`src/rtl/uart_tx_arbiter.sv`:
```
// Packet-granular arbiter sharing one UART tx engine between the CPU store path (0) and the debug monitor (1).
// Optional build macro UART_TX_ARB_MON_PRIO_EN: the monitor always wins simultaneous requests in IDLE.
module uart_tx_arbiter #(
    parameter int TIMEOUT = 256,
    parameter int TCW     = 16
) (
    input  logic       clk,
    input  logic       rst,
    input  logic       req0_valid,
    input  logic [7:0] req0_data,
    input  logic       req0_last,
    output logic       req0_ready,
    input  logic       req1_valid,
    input  logic [7:0] req1_data,
    input  logic       req1_last,
    output logic       req1_ready,
    output logic       tx_valid,
    output logic [7:0] tx_data,
    input  logic       tx_ready,
    output logic [1:0] grant,
    output logic       timeout_pulse
);

    typedef enum logic [1:0] {
        IDLE = 2'd0,
        GNT0 = 2'd1,
        GNT1 = 2'd2
    } state_t;

    localparam logic [TCW-1:0] TO_LAST = TCW'(TIMEOUT - 1);

    state_t         state, state_nxt;
    logic           rr_ptr, rr_ptr_nxt;
    logic [TCW-1:0] count, count_nxt;
    logic           timeout_nxt;
    logic           slot_free;
    logic           cur_valid;
    logic           cur_last;
    logic [7:0]     cur_data;
    logic           accept;

    // Handshake: a byte moves on any edge where valid & ready are both high; ready never
    // depends on valid, and the output stage frees its slot in the same cycle it drains.
    assign slot_free  = !tx_valid || tx_ready;
    assign req0_ready = (state == GNT0) && slot_free;
    assign req1_ready = (state == GNT1) && slot_free;
    assign accept     = (req0_valid && req0_ready) || (req1_valid && req1_ready);
    assign grant      = {state == GNT1, state == GNT0};

    assign cur_valid = (state == GNT1) ? req1_valid : (state == GNT0) ? req0_valid : 1'b0;
    assign cur_last  = (state == GNT1) ? req1_last  : req0_last;
    assign cur_data  = (state == GNT1) ? req1_data  : req0_data;

    always_comb begin
        state_nxt   = state;
        rr_ptr_nxt  = rr_ptr;
        count_nxt   = count;
        timeout_nxt = 1'b0;
        case (state)
            IDLE: begin
                count_nxt = '0;
                if (req0_valid && req1_valid) begin
`ifdef UART_TX_ARB_MON_PRIO_EN
                    state_nxt = GNT1;
`else
                    state_nxt = rr_ptr ? GNT1 : GNT0;
`endif
                end else if (req0_valid) begin
                    state_nxt = GNT0;
                end else if (req1_valid) begin
                    state_nxt = GNT1;
                end
            end
            GNT0, GNT1: begin
                if (accept) begin
                    count_nxt = '0;
                    if (cur_last) begin
                        state_nxt  = IDLE;
                        rr_ptr_nxt = (state == GNT0);
                    end
                end else if (!cur_valid) begin
                    // Only an absent requester ages the grant; tx backpressure does not.
                    if (count == TO_LAST) begin
                        state_nxt   = IDLE;
                        rr_ptr_nxt  = (state == GNT0);
                        timeout_nxt = 1'b1;
                        count_nxt   = '0;
                    end else begin
                        count_nxt = count + 1'b1;
                    end
                end
            end
            default: state_nxt = IDLE;
        endcase
    end

    always_ff @(posedge clk or posedge rst) begin
        if (rst) begin
            state         <= IDLE;
            rr_ptr        <= 1'b0;
            count         <= '0;
            timeout_pulse <= 1'b0;
            tx_valid      <= 1'b0;
            tx_data       <= 8'h00;
        end else begin
            state         <= state_nxt;
            rr_ptr        <= rr_ptr_nxt;
            count         <= count_nxt;
            timeout_pulse <= timeout_nxt;
            // Output stage drains independently of the FSM once loaded.
            if (accept) begin
                tx_valid <= 1'b1;
                tx_data  <= cur_data;
            end else if (tx_ready) begin
                tx_valid <= 1'b0;
            end
        end
    end

endmodule

```
`config.mk`:
```
export PLATFORM = ihp-sg13g2
export DESIGN_NAME = uart_tx_arbiter
export DESIGN_NICKNAME = d
export VERILOG_FILES = /design/src/rtl/uart_tx_arbiter.sv
export SDC_FILE = /design/constraint.sdc
export NUM_CORES = 1
export LEC_CHECK = 0
export ABC_AREA = 1
export BUFFER_PORTS_ARGS = -buffer_cell sg13g2_buf_2
export CAP_MARGIN = 20
export CORE_MARGIN = 30
export CORE_UTILIZATION = 58
export DETAILED_ROUTE_END_ITERATION = 8
export PLACE_DENSITY = 0.86
export RECOVER_POWER = 100
export SYNTH_ARGS = -nofsm -noshare
export SYNTH_HDL_FRONTEND = slang
export SYNTH_SLANG_ARGS = --single-unit
export TNS_END_PERCENT = 5
```
`constraint.sdc`:
```
create_clock -name clk -period 2.6 [get_ports clk]
set_input_delay 0 -clock clk [delete_from_list [all_inputs] [get_ports clk]]
set_output_delay 0 -clock clk [all_outputs]
set_load 0.02 [all_outputs]
```
==> results of run 1 <==
## worst paths after layout
kind | from | endpoint | slack (ns) | cells after the start
setup / recovery | state[1]$_DFFE_PP0P_ | state[1]$_DFFE_PP0P_ | 0.91 | 10
hold / removal | req1_valid | state[0]$_DFFE_PP0P_ | 0.02 | 4
setup reg to reg | state[1]$_DFFE_PP0P_ | state[1]$_DFFE_PP0P_ | 0.91 | 10
hold reg to reg | rr_ptr$_DFFE_PP0P_ | rr_ptr$_DFFE_PP0P_ | 0.30 | 2
max in group asynchronous | rst | count[9]$_DFFE_PP0P_ | 2.20 | 3
min in group asynchronous | rst | count[2]$_DFFE_PP0P_ | 0.11 | 2
## power by group through the flow
| stage | Clock (mW) | Combinational [mW] | Sequential [mW] |
|---|---|---|---|
| finish | 0.168 | 0.436 | 0.788 |
| global route | 0.190 | 0.485 | 0.798 |
| CTS | 0.174 | 0.463 | 0.791 |
| detailed placement | 0 | 0.451 | 0.800 |
| global placement | 0 | 0.443 | 0.798 |
| floorplan | 0 | 0.264 | 0.826 |
## synthesized netlist by cell type
library cell	number	area (um^2)
a21oi_1	22	200
a22oi_1	1	10.8
buf_1	4	29.0
buf_2	1	9.07
dfrbpq_1	29	1420
inv_1	26	142
inv_2	3	21.8
mux2_1	1	18.1
nand2_1	21	152
nand2_2	1	10.9
nand2b_1	9	81.6
nand3_1	10	90.7
nand3b_1	1	12.7
nand4_1	5	54.4
nor2_1	24	174
nor2_2	3	32.7
nor2b_1	3	27.2
nor3_1	4	36.3
nor3_2	2	32.7
nor4_1	3	32.7
o21ai_1	17	154
xnor2_1	1	14.5
## tightest hold or removal path, delay by kind of cell
family / cells / cell delay, ns
AND/OR/NAND/NOR: 2 / 0.08
buffers and inverters: 1 / 0.06
AO/OA/AOI/OAI: 1 / 0.07
## layout by cell type, fill, tap and decap left out
cell           Yosys  routed
a21oi_1           22      22
a22oi_1            1       1
buf_1              4      22
buf_2              1      32
dfrbpq_1          29      29
dlygate4sd3_1      0       6
inv_1             26      31
inv_2              3       1
mux2_1             1       1
nand2_1           21      22
nand2b_1           9       9
nand3_1           10      10
nand3b_1           1       1
nand4_1            5       5
nor2_1            24      27
nor2b_1            3       3
nor3_1             4       5
nor3_2             2       1
nor4_1             3       3
o21ai_1           17      17
xnor2_1            1       1
## kinds of logic (layout without fill, tap and decap cells)
logic type	count (synthesis)	after routing	synth area share [%]
AND/OR/NAND/NOR	86	86	26.8
AO/OA/AOI/OAI	40	40	13.2
buffers and inverters	34	92	7.30
flip-flops	29	29	51.5
XOR/XNOR	1	1	0.526
multiplexers	1	1	0.658
## sequential cells by signal (all words and copies together) (netlist names)
register	count
tx_valid	1
timeout_pulse	1
count	16
rr_ptr	1
state	2
tx_data	8
## through the flow
stage,utilization [%],setup WS (ns),hold slack (ns)
CTS,70.8,1.10,0.00467
detailed placement,66.6,1.14,0.235
global route,69.8,0.761,0.0147
finish,69.8,0.910,0.0175
global placement,66.6,1.25,0.240
floorplan,-,1.37,0.162
## layout make-up
class / instances / area [um^2]
sequential: 29 / 1420
fill: 245 / 1410
multi-input combinational: 128 / 1110
timing repair buffer: 51 / 466
inverter: 29 / 160
clock buffer: 9 / 81.6
clock inverter: 3 / 16.3
## layer usage
metal   GRT usage, %  routed length [um]
Metal2          12.2                2930
Metal3          8.17                2560
Metal4             0                 116
Metal5             0                   0
==> flow_summary.yaml, run 1 <==
final_layout:
  postLayoutCellArea_um2: 3260
  antenna_cells: 0
  drive_above_1_share_pct: 13.7
  fin_cells: 249
  nets: 271
  syn_to_final_growth_pct: 18.2
clock_network:
  cts_setup_buffers: 0
  clk_path_buf_depth: 2
  clock-sinks: 29
  cts_tree: "built"
  cts_root_buf: "buf_2"
  clk_latency_ns: 0.23
  cts.repair.resized: 0
  htreeDepth: 3
  clkSlewWorstSetupHoldPaths_ns: 0.05
  hold_buffers: 6
  numCtsBuffers: 9
worst_setup_path:
  arrival_ns: 1.78
  path_class: "flip-flop to flip-flop"
  cp_num_buf_inv: 2
  crit_slowest_cell: "dfrbpq_1"
  max_stage_delay_ns: 0.24
  crit_chain: "inv_1 -> nor2_1 -> nand2_1 -> o21ai_1 -> inv_2 -> nor2_1 -> nor2_1 -> nand2_1 -> nand2_1 -> o21ai_1"
  critical_path.max_fanout: 7
  critPathTopFamily: "simple AND/OR/NAND/NOR gates"
  crit_path_start_kind: "flip-flop"
  end_kind: "flip-flop"
  cp_data_required_time_ns: 2.69
power_and_ir_drop:
  power-per-cell-area_nw_per_um2: 427
  switchingPower_mw: 0.437
  p_leak_nw: 102
  p_seq_share_pct: 56.6
  internal-power_mw: 0.956
  ir_drop_mv: 3.24
  swShare_pct: 31.3
  power_mw: 1.39
  pwr-share-comb_pct: 31.3
  clkPwrFrac_pct: 12.1
logic_synthesis:
  synth.ff_latch_count: 29
  syn_area_per_cell_um2: 14.4
  synth_cells: 191
  syn_area_um2: 2760
  seq_area_frac_synth_pct: 51.5
  yosysWarnings: 1
  ys_types: 22
  synth_fp_nets: 214
routing:
  antenna_left: 0
  viasPerCell: 5.65
  vias: 1406
  routed_wl_mm: 5.61
  avgRoutedWirePerCell_um: 22.5
  dr.pass1.iters: 4
  drcViolationCount: 0
  drt-initial-drc-count: 58
timing:
  fmax_mhz: 592
  finalHoldViolations: 0
  setup-tns-final_ns: 0
  finalCritPeriodShare_pct: 65.0
  slew_headroom_pct: 82.4
  setup_viol: 0
  worst_pin_slew_ns: 0.440
  period_needed_ns: 1.69
  fin_worst_skew_ns: 0.00700
  rsz0062_at_grt: "no"
  drv_fanout: 0
  drv_slew: 0
placement:
  io_buffer_count: 36
  placed_cells: 231
  gp_congestion: 0.571
  dpl.hpwl_mm: 4.40
  dpl_cell_area_um2: 3110
global_routing:
  grt_max_degree: 9
  antenna_found_initial: 0
  grt_overflow: 0
  grt_pass1_vias: 1409
  grt_pass1_wl_mm: 8.75
  grt_usage_pct: 4.97
floorplanning:
  placementRows: 18
  dieWidth_um: 129
  core_um2: 4670
  io_pins: 37
  dieArea_um2: 16600
  fp.dieH_um: 129
  initial_core_util_pct: 59.1
  tap_cells: 0
hold_path:
  hp-class: "input port to flip-flop"
job:
  maxCapViolations: 0
outcome:
  status: "complete, no violations"
(Power assumes the default switching activity.)
==> inputs of run 2 (changes only) <==
--- a/config.mk
+++ b/config.mk
@@ -9,9 +9,9 @@
 export BUFFER_PORTS_ARGS = -buffer_cell sg13g2_buf_2
 export CAP_MARGIN = 20
 export CORE_MARGIN = 30
-export CORE_UTILIZATION = 58
+export CORE_UTILIZATION = 54
 export DETAILED_ROUTE_END_ITERATION = 8
-export PLACE_DENSITY = 0.86
+export PLACE_DENSITY = 0.81
 export RECOVER_POWER = 100
 export SYNTH_ARGS = -nofsm -noshare
 export SYNTH_HDL_FRONTEND = slang
==> constraint.sdc (replaced) <==
create_clock -name clk -period 1.6 [get_ports clk]
set_input_delay 0 -clock clk [delete_from_list [all_inputs] [get_ports clk]]
set_output_delay 0 -clock clk [all_outputs]
set_load 0.02 [all_outputs]
==> run 2 against run 1 <==
- non-clock buffer count fell by 6
- clock power grew 130%
- fmax up 18%
- clock skew shrank 0.0025 ns
- hold slack better by 0.0029 ns
- first-iteration DRC count is 36% lower
- final cell count down 2.4%
- combinational power grew 60%
- sequential share of layout area up 0.49 points
- wire length decreased by 4.8%
- critical path type unchanged
- highest routed layer unchanged
==> flow_summary.yaml, run 2 (synthesis results as in run 1) <==
floorplanning:
  placementRows: 18
  tap_cells: 0
  initial_core_util_pct: 57.1
  io_pins: 37
  fp.dieH_um: 131
  dieWidth_um: 131
  core_um2: 4830
  dieArea_um2: 17300
final_layout:
  largest_reg_flops: 16
  layout_common_cells: "inv_1 (29), dfrbpq_1 (29), nor2_1 (24)"
  syn_to_final_growth_pct: 16.8
  drive_above_1_share_pct: 15.6
  antenna_cells: 0
  top_regs: "count x16, tx_data x8, state x2"
  nets: 265
  fill_cells: 264
  regMostFlops: "count"
timing:
  fin_worst_skew_ns: 0.00446
  drv_fanout: 0
  finalCritPeriodShare_pct: 89.8
  period_needed_ns: 1.44
  setup_viol: 0
  slew_headroom_pct: 82.8
  finalHoldViolations: 0
  rsz0062_at_grt: "no"
  drv_slew: 0
  worst_pin_slew_ns: 0.431
  setup-tns-final_ns: 0
  fmax_mhz: 696
  holdWs_ns: 0.0203
clock_network:
  cts_setup_buffers: 0
  clk_latency_ns: 0.21
  cts_root_buf: "buf_4"
  cts.repair.resized: 0
  hold_buffers: 0
  clkSlewWorstSetupHoldPaths_ns: 0.04
  clk_path_buf_depth: 2
  cts_tree: "built"
  htreeDepth: 3
  numCtsBuffers: 9
  clock-sinks: 29
global_routing:
  grt_pass1_wl_mm: 8.38
  grt_max_degree: 9
  grt_pass1_vias: 1364
  antenna_found_initial: 0
  grt_overflow: 0
  grt_usage_pct: 4.25
routing:
  avgRoutedWirePerCell_um: 22.0
  drcViolationCount: 0
  antenna_left: 0
  dr.pass1.iters: 4
  drt-initial-drc-count: 37
  routed_wl_mm: 5.34
  viasPerCell: 5.65
  vias: 1372
worst_setup_path:
  crit_slowest_cell: "dfrbpq_1"
  critical_path.startpoint: "state[1]$_DFFE_PP0P_"
  end_kind: "flip-flop"
  crit_path_start_kind: "flip-flop"
  cp_num_buf_inv: 2
  rrSetupSlack_ns: 0.16
  r2r_cells: 10
  timing.rr.end: "state[1]$_DFFE_PP0P_"
  max_stage_delay_ns: 0.25
  path_depth: 10
  path_common_cell: "nand2_1"
  crit_path_end: "state[1]$_DFFE_PP0P_"
  path_class: "flip-flop to flip-flop"
  crit_chain: "inv_2 -> nor2_1 -> nand2_1 -> o21ai_1 -> inv_2 -> nor2_2 -> nor2_2 -> nand2_1 -> nand2_1 -> o21ai_1"
  cp_data_required_time_ns: 1.68
  critPathTopFamily: "simple AND/OR/NAND/NOR gates"
  critical_path.max_fanout: 8
  arrival_ns: 1.52
  r2r_start: "state[1]$_DFFE_PP0P_"
power_and_ir_drop:
  p_leak_nw: 112
  ir_drop_mv: 6.73
  power-per-cell-area_nw_per_um2: 734
hold_path:
  hold-path-cell-count: 3
  hp-class: "input port to flip-flop"
placement:
  io_buffer_count: 36
  dpl.hpwl_mm: 4.40
  gp_congestion: 0.499
outcome:
  status: "complete, no violations"
job:
  maxCapViolations: 0
[run 2: where the power goes]
group / total [mW] / internal, mW / switching (mW)
combinational: 0.697 / 0.221 / 0.477
clock: 0.378 / 0.211 / 0.167
sequential: 1.29 / 1.22 / 0.0734
[run 2: how the worst min path moves through the flow]
stage | startpoint | to
finish | req0_data[3] | tx_data[3]$_DFFE_PP0P_
global route | req0_data[4] | tx_data[4]$_DFFE_PP0P_
CTS | req0_data[0] | tx_data[0]$_DFFE_PP0P_
detailed placement | req0_data[0] | tx_data[0]$_DFFE_PP0P_
global placement | req0_data[4] | tx_data[4]$_DFFE_PP0P_
floorplan | req1_valid | state[0]$_DFFE_PP0P_
[run 2: final cells by class]
| type | instances | area, um^2 | share of cell area (%) |
|---|---|---|---|
| Multi-Input combinational cell | 128 | 1120 | 34.9 |
| Clock inverter | 3 | 16.3 | 0.507 |
| Timing Repair Buffer | 45 | 367 | 11.4 |
| Sequential cell | 29 | 1420 | 44.1 |
| Clock buffer | 9 | 131 | 4.05 |
| Inverter | 29 | 163 | 5.07 |
[run 2: tightest hold or removal path, cell delays in order]
cell	delay (ns)
buf_2	0.06
o21ai_1	0.09
a21oi_1	0.05
[run 2: layer usage]
layer   share of wire, %  vias to the layer above  global-route usage (%)  wire [um]
Metal5                 0                        -                       0          0
Metal4               1.8                        0                       0         98
Metal3                41                       22                    6.54       2170
Metal2                58                      599                    11.0       3070
Metal1                 -                      751                       -          -
[run 2: stage by stage]
stage / total power, mW / instance area [um^2] / std cells / util [%] / worst slack, ns
after global placement: 2.02 / 3110 / 231 / 64.4 / 0.254
after global routing: 2.49 / 3220 / 243 / 66.7 / 0.0284
after detailed placement: 2.04 / 3110 / 231 / 64.4 / 0.222
after floorplan: 1.77 / 2760 / 191 / - / 0.373
after CTS: 2.42 / 3260 / 243 / 67.4 / 0.200
final: 2.36 / 3220 / 243 / 66.7 / 0.163
